## src/rtl/mem_arbiter_if.sv

```systemverilog
// Bundle of the IF / LS request ports and the mem_control read/write ports.
// The arbiter uses the slave view; the core/memory side uses the master view.
`ifndef MEM_ACCESS_BYTE
`define MEM_ACCESS_BYTE 2'b00
`endif
`ifndef MEM_ACCESS_HALFWORD
`define MEM_ACCESS_HALFWORD 2'b01
`endif
`ifndef MEM_ACCESS_WORD
`define MEM_ACCESS_WORD 2'b10
`endif

interface mem_arbiter_if;
  logic        if_req_i;
  logic [31:0] if_addr_i;
  logic        if_gnt_o;
  logic        if_rvalid_o;
  logic [31:0] if_rdata_o;
  logic        if_err_o;

  logic        ls_req_i;
  logic        ls_we_i;
  logic [1:0]  ls_acc_i;
  logic        ls_sext_i;
  logic [31:0] ls_addr_i;
  logic [31:0] ls_wdata_i;
  logic        ls_gnt_o;
  logic        ls_rvalid_o;
  logic [31:0] ls_rdata_o;
  logic        ls_wdone_o;
  logic        ls_err_o;

  logic        r_en_o;
  logic        sext_o;
  logic [1:0]  acc_r_o;
  logic [31:0] addr_r_o;
  logic [31:0] data_r_i;

  logic        wr_en_o;
  logic [1:0]  acc_w_o;
  logic [31:0] addr_w_o;
  logic [31:0] data_w_o;
  logic        wr_ready_i;

  modport slave (
    input  if_req_i, if_addr_i,
    output if_gnt_o, if_rvalid_o, if_rdata_o, if_err_o,
    input  ls_req_i, ls_we_i, ls_acc_i, ls_sext_i, ls_addr_i, ls_wdata_i,
    output ls_gnt_o, ls_rvalid_o, ls_rdata_o, ls_wdone_o, ls_err_o,
    output r_en_o, sext_o, acc_r_o, addr_r_o,
    input  data_r_i,
    output wr_en_o, acc_w_o, addr_w_o, data_w_o,
    input  wr_ready_i
  );

  modport master (
    output if_req_i, if_addr_i,
    input  if_gnt_o, if_rvalid_o, if_rdata_o, if_err_o,
    output ls_req_i, ls_we_i, ls_acc_i, ls_sext_i, ls_addr_i, ls_wdata_i,
    input  ls_gnt_o, ls_rvalid_o, ls_rdata_o, ls_wdone_o, ls_err_o,
    input  r_en_o, sext_o, acc_r_o, addr_r_o,
    output data_r_i,
    input  wr_en_o, acc_w_o, addr_w_o, data_w_o,
    output wr_ready_i
  );
endinterface

```

## src/rtl/mem_arbiter.sv

```systemverilog
// Round-robin arbiter sharing mem_control between instruction fetch and load/store,
// one transaction in flight, with the two-cycle read-modify-write store sequence.
`ifndef MEM_ACCESS_BYTE
`define MEM_ACCESS_BYTE 2'b00
`endif
`ifndef MEM_ACCESS_HALFWORD
`define MEM_ACCESS_HALFWORD 2'b01
`endif
`ifndef MEM_ACCESS_WORD
`define MEM_ACCESS_WORD 2'b10
`endif

module mem_arbiter #(
  parameter int unsigned RD_LAT = 1
) (
  input  logic          clk_i,
  input  logic          rstn_i,
  mem_arbiter_if.slave  bus
);

  typedef enum logic [1:0] {IDLE, READ, WR_ISSUE, WR_PEND} state_e;
  typedef enum logic {SRC_IF, SRC_LS} src_e;

  localparam int unsigned     CNT_W    = (RD_LAT > 1) ? $clog2(RD_LAT) : 1;
  localparam logic [CNT_W-1:0] CNT_LAST = CNT_W'(RD_LAT - 1);

  state_e            state_q, state_d;
  src_e              last_grant_q, src_q, winner;

  logic              sext_q;
  logic [1:0]        acc_q;
  logic [31:0]       addr_q;
  logic [1:0]        wacc_q;
  logic [31:0]       waddr_q, wdata_q;
  logic [CNT_W-1:0]  cnt_q;
  logic [31:0]       if_rdata_q, ls_rdata_q;
  logic              if_rvalid_q, ls_rvalid_q, ls_wdone_q, if_err_q, ls_err_q;

  logic              accept, win_ls, misaligned, rd_last;
  logic [1:0]        win_acc;
  logic [31:0]       win_addr;

  // Tie goes to whichever source was not granted last.
  always_comb begin
    win_ls     = bus.ls_req_i && (!bus.if_req_i || (last_grant_q == SRC_IF));
    winner     = win_ls ? SRC_LS : SRC_IF;
    win_acc    = win_ls ? bus.ls_acc_i : `MEM_ACCESS_WORD;
    win_addr   = win_ls ? bus.ls_addr_i : bus.if_addr_i;
    accept     = rstn_i && (state_q == IDLE) && bus.wr_ready_i &&
                 (bus.if_req_i || bus.ls_req_i);
    misaligned = 1'b0;
    case (win_acc)
      `MEM_ACCESS_BYTE:     misaligned = 1'b0;
      `MEM_ACCESS_HALFWORD: misaligned = win_addr[0];
      default:              misaligned = |win_addr[1:0];
    endcase
    rd_last    = (cnt_q == CNT_LAST);
  end

  always_ff @(posedge clk_i or negedge rstn_i) begin
    if (!rstn_i) state_q <= IDLE;
    else         state_q <= state_d;
  end

  always_comb begin
    state_d = state_q;
    case (state_q)
      IDLE: begin
        if (accept && !misaligned)
          state_d = (win_ls && bus.ls_we_i) ? WR_ISSUE : READ;
      end
      READ:     if (rd_last) state_d = IDLE;
      WR_ISSUE: state_d = WR_PEND;
      WR_PEND:  state_d = IDLE;
      default:  state_d = IDLE;
    endcase
  end

  always_comb begin
    bus.if_gnt_o    = accept && !win_ls;
    bus.ls_gnt_o    = accept && win_ls;
    bus.r_en_o      = (state_q == READ);
    bus.wr_en_o     = (state_q == WR_ISSUE);
    bus.addr_r_o    = addr_q;
    bus.acc_r_o     = acc_q;
    bus.sext_o      = sext_q;
    bus.addr_w_o    = waddr_q;
    bus.acc_w_o     = wacc_q;
    bus.data_w_o    = wdata_q;
    bus.if_rdata_o  = if_rdata_q;
    bus.ls_rdata_o  = ls_rdata_q;
    bus.if_rvalid_o = if_rvalid_q;
    bus.ls_rvalid_o = ls_rvalid_q;
    bus.ls_wdone_o  = ls_wdone_q;
    bus.if_err_o    = if_err_q;
    bus.ls_err_o    = ls_err_q;
  end

  // Write-port fields load only on a store grant so they hold across later loads.
  always_ff @(posedge clk_i or negedge rstn_i) begin
    if (!rstn_i) begin
      last_grant_q <= SRC_LS;
      src_q        <= SRC_IF;
      sext_q       <= 1'b0;
      acc_q        <= '0;
      addr_q       <= '0;
      wacc_q       <= '0;
      waddr_q      <= '0;
      wdata_q      <= '0;
      cnt_q        <= '0;
      if_rdata_q   <= '0;
      ls_rdata_q   <= '0;
      if_rvalid_q  <= 1'b0;
      ls_rvalid_q  <= 1'b0;
      ls_wdone_q   <= 1'b0;
      if_err_q     <= 1'b0;
      ls_err_q     <= 1'b0;
    end else begin
      if_rvalid_q <= 1'b0;
      ls_rvalid_q <= 1'b0;
      ls_wdone_q  <= 1'b0;
      if_err_q    <= 1'b0;
      ls_err_q    <= 1'b0;

      if (accept) begin
        last_grant_q <= winner;
        src_q        <= winner;
        acc_q        <= win_acc;
        addr_q       <= win_addr;
        sext_q       <= win_ls && bus.ls_sext_i;
        cnt_q        <= '0;
        if (misaligned) begin
          if (win_ls) ls_err_q <= 1'b1;
          else        if_err_q <= 1'b1;
        end else if (win_ls && bus.ls_we_i) begin
          wacc_q  <= bus.ls_acc_i;
          waddr_q <= bus.ls_addr_i;
          wdata_q <= bus.ls_wdata_i;
        end
      end

      if (state_q == READ) begin
        cnt_q <= cnt_q + 1'b1;
        if (rd_last) begin
          if (src_q == SRC_LS) begin
            ls_rdata_q  <= bus.data_r_i;
            ls_rvalid_q <= 1'b1;
          end else begin
            if_rdata_q  <= bus.data_r_i;
            if_rvalid_q <= 1'b1;
          end
        end
      end

      if (state_q == WR_PEND) ls_wdone_q <= 1'b1;
    end
  end

endmodule

```

## src/flat_wrapper.sv

```systemverilog
// flat-port wrapper written by rule: the top's interface ports become plain ports
module mem_arbiter_flat 
#(
  parameter int unsigned RD_LAT = 1
)
  (clk_i, rstn_i, bus_if_req_i, bus_if_addr_i, bus_if_gnt_o, bus_if_rvalid_o, bus_if_rdata_o, bus_if_err_o, bus_ls_req_i, bus_ls_we_i, bus_ls_acc_i, bus_ls_sext_i, bus_ls_addr_i, bus_ls_wdata_i, bus_ls_gnt_o, bus_ls_rvalid_o, bus_ls_rdata_o, bus_ls_wdone_o, bus_ls_err_o, bus_r_en_o, bus_sext_o, bus_acc_r_o, bus_addr_r_o, bus_data_r_i, bus_wr_en_o, bus_acc_w_o, bus_addr_w_o, bus_data_w_o, bus_wr_ready_i);
  mem_arbiter_if bus_i ();
  input  logic clk_i;
  input  logic rstn_i;
  input wire logic [$bits(bus_i.if_req_i)-1:0] bus_if_req_i;
  input wire logic [$bits(bus_i.if_addr_i)-1:0] bus_if_addr_i;
  output wire logic [$bits(bus_i.if_gnt_o)-1:0] bus_if_gnt_o;
  output wire logic [$bits(bus_i.if_rvalid_o)-1:0] bus_if_rvalid_o;
  output wire logic [$bits(bus_i.if_rdata_o)-1:0] bus_if_rdata_o;
  output wire logic [$bits(bus_i.if_err_o)-1:0] bus_if_err_o;
  input wire logic [$bits(bus_i.ls_req_i)-1:0] bus_ls_req_i;
  input wire logic [$bits(bus_i.ls_we_i)-1:0] bus_ls_we_i;
  input wire logic [$bits(bus_i.ls_acc_i)-1:0] bus_ls_acc_i;
  input wire logic [$bits(bus_i.ls_sext_i)-1:0] bus_ls_sext_i;
  input wire logic [$bits(bus_i.ls_addr_i)-1:0] bus_ls_addr_i;
  input wire logic [$bits(bus_i.ls_wdata_i)-1:0] bus_ls_wdata_i;
  output wire logic [$bits(bus_i.ls_gnt_o)-1:0] bus_ls_gnt_o;
  output wire logic [$bits(bus_i.ls_rvalid_o)-1:0] bus_ls_rvalid_o;
  output wire logic [$bits(bus_i.ls_rdata_o)-1:0] bus_ls_rdata_o;
  output wire logic [$bits(bus_i.ls_wdone_o)-1:0] bus_ls_wdone_o;
  output wire logic [$bits(bus_i.ls_err_o)-1:0] bus_ls_err_o;
  output wire logic [$bits(bus_i.r_en_o)-1:0] bus_r_en_o;
  output wire logic [$bits(bus_i.sext_o)-1:0] bus_sext_o;
  output wire logic [$bits(bus_i.acc_r_o)-1:0] bus_acc_r_o;
  output wire logic [$bits(bus_i.addr_r_o)-1:0] bus_addr_r_o;
  input wire logic [$bits(bus_i.data_r_i)-1:0] bus_data_r_i;
  output wire logic [$bits(bus_i.wr_en_o)-1:0] bus_wr_en_o;
  output wire logic [$bits(bus_i.acc_w_o)-1:0] bus_acc_w_o;
  output wire logic [$bits(bus_i.addr_w_o)-1:0] bus_addr_w_o;
  output wire logic [$bits(bus_i.data_w_o)-1:0] bus_data_w_o;
  input wire logic [$bits(bus_i.wr_ready_i)-1:0] bus_wr_ready_i;
  assign bus_i.if_req_i = bus_if_req_i;
  assign bus_i.if_addr_i = bus_if_addr_i;
  assign bus_if_gnt_o = bus_i.if_gnt_o;
  assign bus_if_rvalid_o = bus_i.if_rvalid_o;
  assign bus_if_rdata_o = bus_i.if_rdata_o;
  assign bus_if_err_o = bus_i.if_err_o;
  assign bus_i.ls_req_i = bus_ls_req_i;
  assign bus_i.ls_we_i = bus_ls_we_i;
  assign bus_i.ls_acc_i = bus_ls_acc_i;
  assign bus_i.ls_sext_i = bus_ls_sext_i;
  assign bus_i.ls_addr_i = bus_ls_addr_i;
  assign bus_i.ls_wdata_i = bus_ls_wdata_i;
  assign bus_ls_gnt_o = bus_i.ls_gnt_o;
  assign bus_ls_rvalid_o = bus_i.ls_rvalid_o;
  assign bus_ls_rdata_o = bus_i.ls_rdata_o;
  assign bus_ls_wdone_o = bus_i.ls_wdone_o;
  assign bus_ls_err_o = bus_i.ls_err_o;
  assign bus_r_en_o = bus_i.r_en_o;
  assign bus_sext_o = bus_i.sext_o;
  assign bus_acc_r_o = bus_i.acc_r_o;
  assign bus_addr_r_o = bus_i.addr_r_o;
  assign bus_i.data_r_i = bus_data_r_i;
  assign bus_wr_en_o = bus_i.wr_en_o;
  assign bus_acc_w_o = bus_i.acc_w_o;
  assign bus_addr_w_o = bus_i.addr_w_o;
  assign bus_data_w_o = bus_i.data_w_o;
  assign bus_i.wr_ready_i = bus_wr_ready_i;
  mem_arbiter #(.RD_LAT(RD_LAT)) u_core (.clk_i(clk_i), .rstn_i(rstn_i), .bus(bus_i));
endmodule
```

## config.mk

```make
export PLATFORM = asap7
export DESIGN_NAME = mem_arbiter_flat
export DESIGN_NICKNAME = d
export VERILOG_FILES = /design/src/rtl/mem_arbiter_if.sv /design/src/rtl/mem_arbiter.sv /design/src/flat_wrapper.sv
export SDC_FILE = /design/constraint.sdc
export NUM_CORES = 1
export LEC_CHECK = 0
export BUFFER_PORTS_ARGS = -buffer_cell BUFx2_ASAP7_75t_R
export CORE_ASPECT_RATIO = 0.9
export CORE_MARGIN = 2.5
export CORE_UTILIZATION = 48
export CORNER = TC
export CTS_BUF_LIST = BUFx4_ASAP7_75t_R BUFx8_ASAP7_75t_R
export DETAILED_ROUTE_END_ITERATION = 8
export PLACE_DENSITY = 0.8
export SYNTH_ARGS = -nofsm -noshare
export SYNTH_HDL_FRONTEND = slang
export SYNTH_SLANG_ARGS = --single-unit
```

## constraint.sdc

```tcl
# times in ps, capacitances in fF
create_clock -name clk_i -period 250 [get_ports clk_i]
set_input_delay 50 -clock clk_i [delete_from_list [all_inputs] [get_ports clk_i]]
set_output_delay 50 -clock clk_i [all_outputs]
set_load 0.5 [all_outputs]
```

Word level (Yosys, flattened, before mapping):

Cells that the tools add are included.

* multiplexer cells: 22
* equality and inequality tests: 6
* add/sub/neg operators: 1
* reduce and logical (&&, ||, !) cells: 22
* bitwise logic cells: 4

Operator list (number)
* $mux 32: 1
* $mux 1: 15
* $logic_and 1x1->1: 9
* $reduce_and 3->1: 3
* $mux 2: 4
* $pmux 2 s4: 1
* $eq 2x1->1 const B: 2
* $eq 2x2->1 const B: 2
* $logic_not 2->1: 2
* $ne 2x2->1 const B: 2
* $not 1->1: 4
* $logic_not 1->1: 3
* $logic_or 1x1->1: 2
* $pmux 1 s2: 1
* $reduce_and 2->1: 1
* $reduce_bool 2->1: 1
* $reduce_or 2->1: 1
* $add 1x1->1 const B: 1

* output and inout bits: 174
* logic and storage cells: 72
* input port bits: 137
* register bits: 175

Depth between registers and ports, before layout:

Gate-level depths: netlist of the first run.

* word-level depth: 10
* mapped depth: 8
* depth with buffers taken out: 4

Worst setup path after synthesis of the first run:

No wires, ideal clock.

* kind: flip-flop to flip-flop
* start: reg u_core.state_q[0]
* end: reg u_core.wdata_q[24] (netlist: u_core.bus.data_w_o[24])
* path slack: -21.1 ps
* library setup time: 18.9 ps
* cell stages (with the launch flop): 9
* data arrival time: 252.2 ps
* required time: 231.1 ps
* buffers on the path: 4
* period minus slack after synthesis: 271.1 ps
* path through: DFFASRHQNx1 -> BUFx6f -> AND4x1 -> BUFx3 -> OA211x2 -> BUFx6f -> BUFx6f -> AO21x1 -> OA21x2

* longest elaborated chain between the ends: 5

RTL lines
* start, declared: RTL line mem_arbiter.sv:27 `state_e state_q, state_d;`
* start signal, assigned: RTL line mem_arbiter.sv:62 `else state_q <= state_d;`
* $logic_not 2->1: RTL line mem_arbiter.sv:49 `accept = rstn_i && (state_q == IDLE) && bus.wr_ready_i &&`
* $logic_and 1x1->1 (3 in a row): RTL line mem_arbiter.sv:49
* $reduce_and 3->1 (no line)
* end signal, assigned: RTL line mem_arbiter.sv:138 `wdata_q <= bus.ls_wdata_i;`
* end, declared: RTL line mem_arbiter.sv:34 `logic [31:0] waddr_q, wdata_q;`

Every way passes these cells.
A chain may end at the register's enable or synchronous reset.

Worst setup path in the final report of the first run:

* start: reg u_core.state_q[0]
* end: out bus_ls_gnt_o

* longest elaborated chain between the ends: 5

RTL lines
* $logic_not 2->1: RTL line mem_arbiter.sv:49
* $logic_and 1x1->1 (3 in a row): RTL line mem_arbiter.sv:49
* $logic_and 1x1->1: RTL line mem_arbiter.sv:81 `bus.ls_gnt_o = accept && win_ls;`
* end, declared: RTL line flat_wrapper.sv:22 `output wire logic [$bits(bus_i.ls_gnt_o)-1:0] bus_ls_gnt_o;`

Every way passes these cells.

==> impl_summary.txt, run 1 <==
----------------------------------------------------
[Outcome]
  Result of the run ... finished, violations left
  Violated checks ... negative setup slack

[Logic synthesis]
  Synthesized-area fraction occupied by ao, oa, aoi and oai cells ... 0.269
  Mapped Area ... 120 um2
  Gate count of the mapped netlist ... 841
  Cell with the most instances after synthesis ... AO21x1_ASAP7_75t_R
  Area fraction of the dominant cell type after synthesis ... 0.554
  Top area cells in the synthesized netlist ... DFFASRHQNx1_ASAP7_75t_R (55%), AO21x1_ASAP7_75t_R (14%), OA21x2_ASAP7_75t_R (8.4%)
  Largest family of logic cells by synthesized area ... compound AO/OA/AOI/OAI gates
  Share of the yosys chip area belonging to registers ... 0.554
  Post-synthesis area per instance ... 0.142 um2
  Warnings, synthesis ... 1
  Number of synthesized register bits ... 175
  Xor and xnor area share after synthesis ... 0.00134
  Share of synthesized flip-flops with an asynchronous set or reset ... 1.00
  Synthesized-area fraction occupied by adder cells ... 0
  Number of library cell types mapped by synthesis ... 24
  Most used flip-flop cell after synthesis ... DFFASRHQNx1_ASAP7_75t_R
  Commonest cells in the netlist ... AO21x1_ASAP7_75t_R (194), INVx1_ASAP7_75t_R (180), DFFASRHQNx1_ASAP7_75t_R (175), OA21x2_ASAP7_75t_R (99), AND2x2_ASAP7_75t_R (66)
  Area share of and/or/nand/nor cells after synthesis ... 0.0659
  Top cell type by total area after synthesis ... DFFASRHQNx1_ASAP7_75t_R

[STA]
  Post-layout worst setup margin ... -62.8 ps
  Post-route minimum period ... 313 ps
  Max-Slew Margin vs Limit ... 0.279
  Final hold violations ... 0
  Measured slew at the worst slew-check pin ... 231 ps
  Max Clock Skew ... 5.91 ps
  Sum Neg Setup Slack ... -2811 ps
  Count of final setup violators ... 135
  RSZ-0062 raised after global routing ... true
  Period utilisation layout ... 1.25
  Fmax achieved ... 3.20 GHz
  Final slew viol count ... 0

[Final layout]
  Number of inserted diodes ... 0
  Fill cell count ... 1,016
  Nets ... approximately 1,600
  Share of layout cells above drive strength 1 ... 0.507
  Combined area of the multi-input logic cells ... 43.4 um2
  Sequential cell area ... 66.3 um2
  Area overhead of the layout relative to synthesis ... 51.4%

[Detailed routing]
  Wire length per cell ... between 2 and 3 um
  Final antenna-violating net count ... 0
  Detailed-router iteration count before antenna repair ... 4
  Average vias per placed instance ... 6.81
  Total via count in the routed design ... 11,000
  1st-iter DRT viols ... 319
  Detailed-route wire length ... approximately 4300 um
  DRC violations left ... 0

[Critical path]
  Delay-heaviest family, CP ... simple AND/OR/NAND/NOR gates
  Max incr delay on CP ... 64 ps
  Critical Path Most Common Cell ... BUFx3_ASAP7_75t_R
  Critical setup path kind ... reg -> out
  Crit path buf inv count ... 3
  Largest fanout on the critical path ... 3
  Cell at the slowest stage of the critical path ... DFFASRHQNx1_ASAP7_75t_R
  Type of origin of the critical path ... flop
  Endpoint class of the critical path ... primary output
  Critical-path cell list ... AND4x1 -> BUFx3 -> AND2x4 -> NAND2x2 -> INVx2 -> BUFx3
  Data arrival time of the critical path ... roughly 260 ps
  Required @ worst endpoint ... 200 ps

[GRT]
  Number of global-route vias before repair ... 9,451
  Total congestion overflow after global routing ... 0
  GRT Resource Usage Total ... 0.103
  Largest net degree at the start of global routing ... 93
  Global-route wire length before repair ... between 5000 and 6000 um

[Floorplanning]
  Core footprint ... 242 um2
  Initial standard-cell utilization of the core ... 0.495
  Row cnt ... 54
  Number of I/O pins ... 311
  Die Span X ... 21.6 um
  Vertical die dimension ... approximately 20 um
  Total Die Area ... roughly 430 um2

[Clock tree]
  Maximum number of buffers from clock root to sink ... 2
  Count of H-tree levels built during CTS ... 4
  CTS clock-pin slew for the worst setup and hold paths ... roughly 22 ps
  Clock Tree Root ... BUFx4_ASAP7_75t_R
  TritonCTS clock tree ... done
  Total clock buffers created by CTS ... 17
  Skew-Pair Late Insertion Delay ... 81 ps
  Clock tree sinks ... 175

[Power and ir drop]
  Pleak ... 150 nW
  Power per cell area ... 24,600 nW/um2
  VDD IR max ... approximately 0.016 V

[Placement]
  DP Wirelength ... 2840 um
  Placer Congestion ... ~0.55
  Worst slack at placement ... -6.38 ps
  Port Buf Inserts ... 310

[Min path]
  Worst Hold Class ... in -> async

[Flow run]
  Max-Cap Viols ... 0

----------------------------------------------------
cell families (layout without fill, tap and decap cells):
family	after synthesis	in the layout
simple gates	89	89
buf+inv	239	728
compound gates	336	336
other cells	1	175
xor+xnor	1	1
flops	175	175
metal layers:
metal | global-route usage | vias up | part of all wire | wire, um
M6 | 0 | 0 | 0 | 0
M2 | 0.211 | 5834 | 0.29 | 1230
M4 | 0.0612 | 228 | 0.18 | 768
M7 | 0 | - | 0 | 0
M1 | - | 3806 | - | -
M3 | 0.190 | 1115 | 0.46 | 1980
M5 | 0.0473 | 0 | 0.070 | 298
stage by stage:
| stage | total power, W | hold slack [ps] | area, um2 | std cells | utilization |
|---|---|---|---|---|---|
| finish | 0.00447 | 4.00 | 181 | 1612 | 0.750 |
| global route | 0.00461 | -2.61 | 181 | 1612 | 0.750 |
| CTS | 0.00419 | 1.04 | 171 | 1568 | 0.707 |
| detailed placement | 0.00347 | 58.4 | 154 | 1424 | 0.637 |
| global placement | 0.00344 | 58.3 | 154 | 1424 | 0.637 |
| floorplan | 0.00276 | 23.3 | 127 | 1015 | - |
tightest hold or removal path, stage by stage:
cell	delay, ps
BUFx5_ASAP7_75t_R	18
BUFx3_ASAP7_75t_R	18
BUFx6f_ASAP7_75t_R	36
report_power, final:
group	internal [W]	leakage (nW)	switching, W
clock network	0.000279	6.87	0.000393
logic	0.00134	113	0.000942
registers	0.00138	30.4	0.000133
state kept, by name, indices dropped and copies added (netlist names):
| name | flops |
|---|---|
| u_core.last_grant_q | 1 |
| u_core.bus.if_rvalid_o | 1 |
| u_core.bus.ls_rdata_o | 32 |
| u_core.bus.if_rdata_o | 32 |
| u_core.bus.if_err_o | 1 |
| u_core.bus.ls_err_o | 1 |
| u_core.bus.addr_r_o | 32 |
| u_core.bus.sext_o | 1 |
| u_core.cnt_q | 1 |
| u_core.bus.acc_w_o | 2 |
| u_core.bus.acc_r_o | 2 |
| u_core.bus.ls_rvalid_o | 1 |
| u_core.state_q | 2 |
| u_core.src_q | 1 |
| u_core.bus.addr_w_o | 32 |
| u_core.bus.data_w_o | 32 |
| u_core.bus.ls_wdone_o | 1 |
cell type report:
cell class / instances / area share
well taps: 108 / 0.0174
tie cells: 175 / 0.0422
flip-flops and latches: 175 / 0.366
repair buffers: 516 / 0.255
clock inverters: 15 / 0.0200
multi-input cells: 426 / 0.239
clock buffers: 17 / 0.0160
inverters: 180 / 0.0440
path summary, 6_finish.rpt:
check | start | end | slack (ps) | depth (start not counted)
worst max-delay path | u_core.state_q[0] | bus_ls_gnt_o | -63 | 6
worst min-delay path | rstn_i | u_core.bus.data_w_o[24] | 4 | 3
max in group asynchronous | rstn_i | u_core.last_grant_q | 129 | 3
worst min register to register | u_core.bus.addr_w_o[0] | u_core.bus.addr_w_o[0] | 58 | 1
worst max register to register | u_core.state_q[0] | u_core.bus.addr_w_o[28] | -36 | 8
min in group clk_i | bus_data_r_i[26] | u_core.bus.ls_rdata_o[26] | 5 | 3
timing repair:
| action | in CTS | in global routing |
|---|---|---|
| hold buffers | 96 | 12 |
| hold endpoints to repair | 126 | 17 |
| resized for setup | 43 | 136 |
| setup endpoints to repair | 38 | 168 |
| cloned | 7 | 21 |
| pin swaps | 8 | 24 |
| setup buffers | 9 | 19 |
cell usage in the layout (no fill, tap or decap), types with 6 or more instances in the layout:
cell type and instances:
AND3x1_ASAP7_75t_R 6, OA211x2_ASAP7_75t_R 34, BUFx12f_ASAP7_75t_R 26, AND2x2_ASAP7_75t_R 16
INVx1_ASAP7_75t_R 176, AO21x1_ASAP7_75t_R 194, BUFx2_ASAP7_75t_R 413, TIEHIx1_ASAP7_75t_R 175
DFFASRHQNx1_ASAP7_75t_R 175, OA21x2_ASAP7_75t_R 99, AND2x4_ASAP7_75t_R 50, BUFx8_ASAP7_75t_R 16
BUFx6f_ASAP7_75t_R 36, BUFx3_ASAP7_75t_R 35
Note: power is estimated with default switching activity, not from simulation.
==> run 2: changes to the inputs <==
RECOVER_POWER = 25   (was default)
TNS_END_PERCENT = 50   (was default)
==> impl_summary.txt, run 2 (synthesis results as in run 1) <==
----------------------------------------------------
[Critical path]
  Largest fanout on the critical path ... 3 (unchanged)
  Setup slack on the worst flop-to-flop path ... -39 ps (-3 ps)
  Reg-to-reg startpoint ... u_core.state_q[1]
  Max incr delay on CP ... 62 ps (-2 ps)
  Type of origin of the critical path ... flop
  Endpoint class of the critical path ... primary output
  Depth of the most critical reg-to-reg path ... 7 (-1)
  Critical setup path kind ... reg -> out
  Launching instance or port of the critical path ... u_core.state_q[1]
  Delay-heaviest family, CP ... simple AND/OR/NAND/NOR gates
  Reg2Reg Capture Point ... u_core.bus.addr_w_o[3]
  Data arrival time of the critical path ... 261 ps (-2 ps)
  Crit path buf inv count ... 3 (unchanged)
  Critical Path Most Common Cell ... BUFx3_ASAP7_75t_R
  Cell at the slowest stage of the critical path ... DFFASRHQNx1_ASAP7_75t_R
  Required @ worst endpoint ... 200 ps (about the same)
  Critical-path cell list ... AND4x1 -> BUFx3 -> AND2x4 -> NAND2x2 -> INVx1 -> BUFx3

[STA]
  Max Clock Skew ... 5.98 ps (+0.0646 ps)
  Final hold violations ... 0 (unchanged)
  Measured slew at the worst slew-check pin ... 475 ps (+245 ps)
  Post-layout worst setup margin ... -60.6 ps (+2.18 ps)
  Final slew viol count ... 177 (+177)
  Count of final setup violators ... 72 (-47%)
  Post-route minimum period ... 311 ps (-2.18 ps)
  RSZ-0062 raised after global routing ... true
  Max-Slew Margin vs Limit ... -0.485 (-0.764)
  Period utilisation layout ... 1.24 (-0.00873)
  Fmax achieved ... 3.22 GHz (+0.70%)

[GRT]
  GRT Resource Usage Total ... 0.105 (+0.00211)
  Total congestion overflow after global routing ... 0 (unchanged)
  Number of global-route vias before repair ... 9,856 (+4.3%)
  Global-route wire length before repair ... 5670 um (+2.5%)
  Largest net degree at the start of global routing ... 98 (+5.4%)

[Floorplanning]
  Die Span X ... 21.6 um (unchanged)
  Initial standard-cell utilization of the core ... 0.495 (unchanged)
  Row cnt ... 54 (unchanged)
  Total Die Area ... 433 um2 (unchanged)
  Number of I/O pins ... 311 (unchanged)
  Vertical die dimension ... 20.0 um (unchanged)
  Core footprint ... 242 um2 (unchanged)

[Detailed routing]
  Total via count in the routed design ... 10,400 (-5.5%)
  Detailed-router iteration count before antenna repair ... 4 (unchanged)
  Detailed-route wire length ... 3940 um (-7.8%)
  DRC violations left ... 0 (unchanged)
  1st-iter DRT viols ... 377 (+18%)
  Wire length per cell ... 2.50 um (-5.7%)
  Average vias per placed instance ... 6.58 (-3.4%)
  Final antenna-violating net count ... 0 (unchanged)

[Min path]
  Hold path cells ... 3
  Hold Crit Endpoint ... u_core.bus.if_rdata_o[20]
  Worst Hold Class ... in -> reg
  Start point of the worst min-delay path ... bus_data_r_i[20]

[Final layout]
  Commonest cells after routing, fill and taps aside ... BUFx2_ASAP7_75t_R (410), AO21x1_ASAP7_75t_R (194), INVx1_ASAP7_75t_R (178)
  Most common cell after layout, fill and taps aside ... BUFx2_ASAP7_75t_R
  Share of layout cells above drive strength 1 ... 0.491 (-0.0155)
  Core occupancy in the finished layout ... 0.707 (-0.0433)
  Number of inserted diodes ... 0 (unchanged)
  Nets ... 1,592 (-2.2%)
  Final instance area ... 171 um2 (-5.8%)
  Area overhead of the layout relative to synthesis ... 42.7%

[Clock tree]
  Clock tree sinks ... 175 (unchanged)
  Count of H-tree levels built during CTS ... 4 (unchanged)
  TritonCTS clock tree ... done
  Clock Tree Root ... BUFx4_ASAP7_75t_R
  CTS clock-pin slew for the worst setup and hold paths ... 23 ps (about the same)
  Total clock buffers created by CTS ... 17 (unchanged)
  Maximum number of buffers from clock root to sink ... 2 (unchanged)
  Skew-Pair Late Insertion Delay ... 82 ps (about the same)

[Power and ir drop]
  Power per cell area ... 24,400 nW/um2 (-0.82%)
  VDD IR max ... 0.0153 V (-5.7%)
  Pleak ... 126 nW (-16%)

[Outcome]
  Result of the run ... finished, violations left
  Violated checks ... max-slew violations, negative setup slack

[Flow run]
  Max-Cap Viols ... 0 (unchanged)

[Placement]
  Port Buf Inserts ... 310 (unchanged)
  Total placed instance area ... 153 um2 (-0.42%)
  DP Wirelength ... 2900 um (+2.0%)
  Placer Congestion ... 0.568 (+2.4%)

----------------------------------------------------
run 2: report_power, final:
| group | switching (W) | internal [W] |
|---|---|---|
| logic | 0.000860 | 0.00116 |
| clock network | 0.000378 | 0.000273 |
| registers | 0.000126 | 0.00138 |
run 2: worst max-delay path by stage:
stage                                    endpoint  slack, ps  depth (start not counted)
after floorplan           u_core.bus.data_w_o[24]        -20                          8
after global placement     u_core.bus.data_w_o[0]         -2                          6
after detailed placement  u_core.bus.addr_w_o[19]         -5                          6
after CTS                            bus_ls_gnt_o        -63                          6
after global routing                 bus_ls_gnt_o        -75                          6
final                                bus_ls_gnt_o        -61                          6
run 2: final cells by class:
type | instances | area, um2
fill | 1172 | 70.9
sequential | 175 | 66.3
multi-input combinational | 426 | 40.5
timing repair buffer | 480 | 38.7
inverter | 180 | 7.92
tie | 175 | 7.65
clock inverter | 15 | 3.63
tap | 108 | 3.15
clock buffer | 17 | 2.90
run 2: worst min-delay path, delay by kind of cell:
kind                   cells  cell delay (ps)
AO/OA/AOI/OAI              1               20
buffers and inverters      2               34
run 2: per-stage QoR:
step                      cells  setup slack (ps)  power [W]  setup TNS [ps]  hold WS [ps]
after floorplan            1015             -20.4    0.00276           -1098          23.3
after global placement     1420             -2.01    0.00344           -41.9          58.1
after detailed placement   1420             -4.55    0.00348            -155          59.8
after CTS                  1552             -63.3    0.00416            -834          1.26
after global routing       1576             -75.0    0.00433           -2641       -0.0242
final                      1576             -60.6    0.00417           -2039          5.00
run 2: routing by layer:
| layer | wire length, um | vias to the layer above | track usage |
|---|---|---|---|
| M1 | - | 3734 | - |
| M2 | 1120 | 5488 | 0.199 |
| M3 | 1830 | 957 | 0.202 |
| M4 | 735 | 193 | 0.0753 |
| M5 | 256 | 2 | 0.0433 |
| M6 | 0 | 0 | 0 |
| M7 | 0 | - | 0 |
run 2: repair_timing:
action / in CTS / in global routing
endpoints found under the setup margin: 4 / 103
resized for setup: 16 / 34
pin swaps: 17 / 10
endpoints found under the hold margin: 126 / 7
setup buffers: 4 / 9
cloned: 0 / 11
hold buffers: 96 / 6
==> run 3: changes to the inputs <==
MAX_ROUTING_LAYER = M5   (was default)
SLEW_MARGIN = 10   (was default)
==> impl_summary.txt, run 3 (synthesis results as in run 1) <==
----------------------------------------------------
[Critical path]
  Data arrival time of the critical path ... 263 ps (+2 ps)
  Critical setup path kind ... reg -> out
  Endpoint class of the critical path ... primary output
  Type of origin of the critical path ... flop
  Required @ worst endpoint ... 200 ps (about the same)
  Largest fanout on the critical path ... 4 (+1)

[Placement]
  Worst slack at placement ... -5.45 ps (-0.902 ps)
  DP Wirelength ... 2830 um (-2.4%)
  Placer Congestion ... 0.609 (+7.3%)
  Total placed instance area ... 153 um2 (-0.13%)
  Number of cells in the design after placement ... 1,419 (-0.070%)
  Port Buf Inserts ... 310 (unchanged)

[Clock tree]
  Clock tree sinks ... 175 (unchanged)
  TritonCTS clock tree ... done
  Total clock buffers created by CTS ... 17 (unchanged)
  Count of H-tree levels built during CTS ... 4 (unchanged)
  CTS clock-pin slew for the worst setup and hold paths ... 25 ps (+2 ps)
  Skew-Pair Late Insertion Delay ... 80 ps (-2 ps)
  Clock Tree Root ... BUFx4_ASAP7_75t_R
  Maximum number of buffers from clock root to sink ... 2 (unchanged)

[STA]
  Final hold slack ... 4.48 ps (-0.521 ps)
  Post-layout worst setup margin ... -62.8 ps (-2.24 ps)
  Max Clock Skew ... 4.82 ps (-1.15 ps)
  Count of final setup violators ... 98 (+36%)
  Measured slew at the worst slew-check pin ... 447 ps (-27.9 ps)
  Final hold violations ... 0 (unchanged)
  Max-Slew Margin vs Limit ... -0.397 (+0.0872)
  Post-route minimum period ... 313 ps (+2.24 ps)
  Fmax achieved ... 3.20 GHz (-0.71%)
  Final slew viol count ... 177 (unchanged)
  Period utilisation layout ... 1.25 (+0.00895)
  RSZ-0062 raised after global routing ... true

[Power and ir drop]
  Pleak ... 126 nW (+0.19%)
  Power per cell area ... 24,500 nW/um2 (+0.29%)
  VDD IR max ... 0.0120 V (-22%)

[Final layout]
  Share of layout cells above drive strength 1 ... 0.490 (-0.000681)
  Nets ... 1,592 (unchanged)
  Area overhead of the layout relative to synthesis ... 42.5%
  Fill cell count ... 1,214 (+3.6%)
  Most common cell after layout, fill and taps aside ... BUFx2_ASAP7_75t_R
  Final instance area ... 171 um2 (-0.10%)
  Core occupancy in the finished layout ... 0.706 (-0.000724)
  Non-filler instance count after layout ... 1,576 (unchanged)
  Commonest cells after routing, fill and taps aside ... BUFx2_ASAP7_75t_R (408), AO21x1_ASAP7_75t_R (194), INVx1_ASAP7_75t_R (179)
  Number of inserted diodes ... 0 (unchanged)

[GRT]
  Total congestion overflow after global routing ... 0 (unchanged)
  Largest net degree at the start of global routing ... 98 (unchanged)
  GRT Resource Usage Total ... 0.133 (+0.0279)
  Number of global-route vias before repair ... 9,360 (-5.0%)
  Global-route wire length before repair ... 5530 um (-2.6%)

[Floorplanning]
  Initial standard-cell utilization of the core ... 0.495 (unchanged)
  Die Span X ... 21.6 um (unchanged)
  Number of I/O pins ... 311 (unchanged)
  Vertical die dimension ... 20.0 um (unchanged)
  Core footprint ... 242 um2 (unchanged)
  Row cnt ... 54 (unchanged)
  Total Die Area ... 433 um2 (unchanged)

[Detailed routing]
  DRC violations left ... 0 (unchanged)
  Average vias per placed instance ... 6.55 (-0.43%)
  Detailed-router iteration count before antenna repair ... 4 (unchanged)
  Total via count in the routed design ... 10,300 (-0.43%)
  Wire length per cell ... 2.44 um (-2.4%)
  Detailed-route wire length ... 3850 um (-2.4%)
  1st-iter DRT viols ... 358 (-5.0%)
  Final antenna-violating net count ... 0 (unchanged)

[Flow run]
  Max-Cap Viols ... 0 (unchanged)

[Outcome]
  Violated checks ... max-slew violations, negative setup slack
  Result of the run ... finished, violations left

[Min path]
  Worst Hold Class ... in -> reg

----------------------------------------------------
[run 3: changes by cell type in the layout (fill, tap and decap cells not counted), moves of 2 or more]
cell,delta
BUFx10_ASAP7_75t_R,+3
BUFx6f_ASAP7_75t_R,-7
INVx8_ASAP7_75t_R,+2
AND2x2_ASAP7_75t_R,-4
BUFx3_ASAP7_75t_R,+7
AND2x4_ASAP7_75t_R,+4
BUFx2_ASAP7_75t_R,-2
INVx3_ASAP7_75t_R,-2
[run 3: through the flow]
step,power (W),TNS [ps]
6_report,0.00418,-2087
5_1_grt,0.00433,-2776
4_1_cts,0.00416,-859
3_5_place_dp,0.00347,-179
3_3_place_gp,0.00343,-65.3
2_1_floorplan,0.00276,-1098
[run 3: area by class of cell]
cell class                 count  area, um2  share of cell area
clock inverter                15       3.41              0.0200
clock buffer                  17       2.90              0.0170
sequential                   175       66.3               0.389
tie                          175       7.65              0.0449
timing repair buffer         479       38.4               0.225
tap                          108       3.15              0.0185
multi-input combinational    427       40.9               0.240
inverter                     180       7.90              0.0463
[run 3: timing repair]
| action | 4_1_cts | 5_1_grt |
|---|---|---|
| resized for setup | 15 | 37 |
| cloned | 0 | 10 |
| hold endpoints to repair | 125 | 7 |
| pin swaps | 17 | 42 |
| endpoints found under the setup margin | 4 | 69 |
| setup buffers | 2 | 14 |
| hold buffers | 95 | 5 |
[run 3: power by group]
group          total [W]  internal, W  switching (W)  leakage [nW]
clock network   0.000667     0.000278       0.000388          6.88
logic            0.00201      0.00116       0.000851          89.1
registers        0.00150      0.00138       0.000125          30.4
[run 3: worst paths after layout]
path | start | end | slack (ps) | depth (start not counted)
setup reg to reg | u_core.state_q[0] | u_core.bus.addr_w_o[2] | -34 | 7
hold reg to reg | u_core.bus.addr_w_o[0] | u_core.bus.addr_w_o[0] | 58 | 1
max in group asynchronous | rstn_i | u_core.last_grant_q | -10 | 3
setup / recovery | u_core.last_grant_q | bus_ls_gnt_o | -63 | 5
min in group asynchronous | rstn_i | u_core.bus.addr_r_o[4] | 73 | 3
hold / removal | bus_ls_addr_i[18] | u_core.bus.addr_w_o[18] | 4 | 3
[run 3: per-layer routing]
layer	track usage	vias to the layer above	share of wire	wire length [um]
M1	-	3735	-	-
M2	0.211	5431	0.31	1190
M3	0.195	961	0.46	1770
M4	0.0606	202	0.17	668
M5	0.0365	0	0.058	224
M6	-	0	0	0
M7	-	-	0	0
[run 3: worst max-delay path, cell delays in order, from the launching register on]
cell and delay, ps:
DFFASRHQNx1_ASAP7_75t_R 78, BUFx3_ASAP7_75t_R 31, OA21x2_ASAP7_75t_R 29, NAND2x2_ASAP7_75t_R 16, INVx1_ASAP7_75t_R 9, BUFx3_ASAP7_75t_R 17
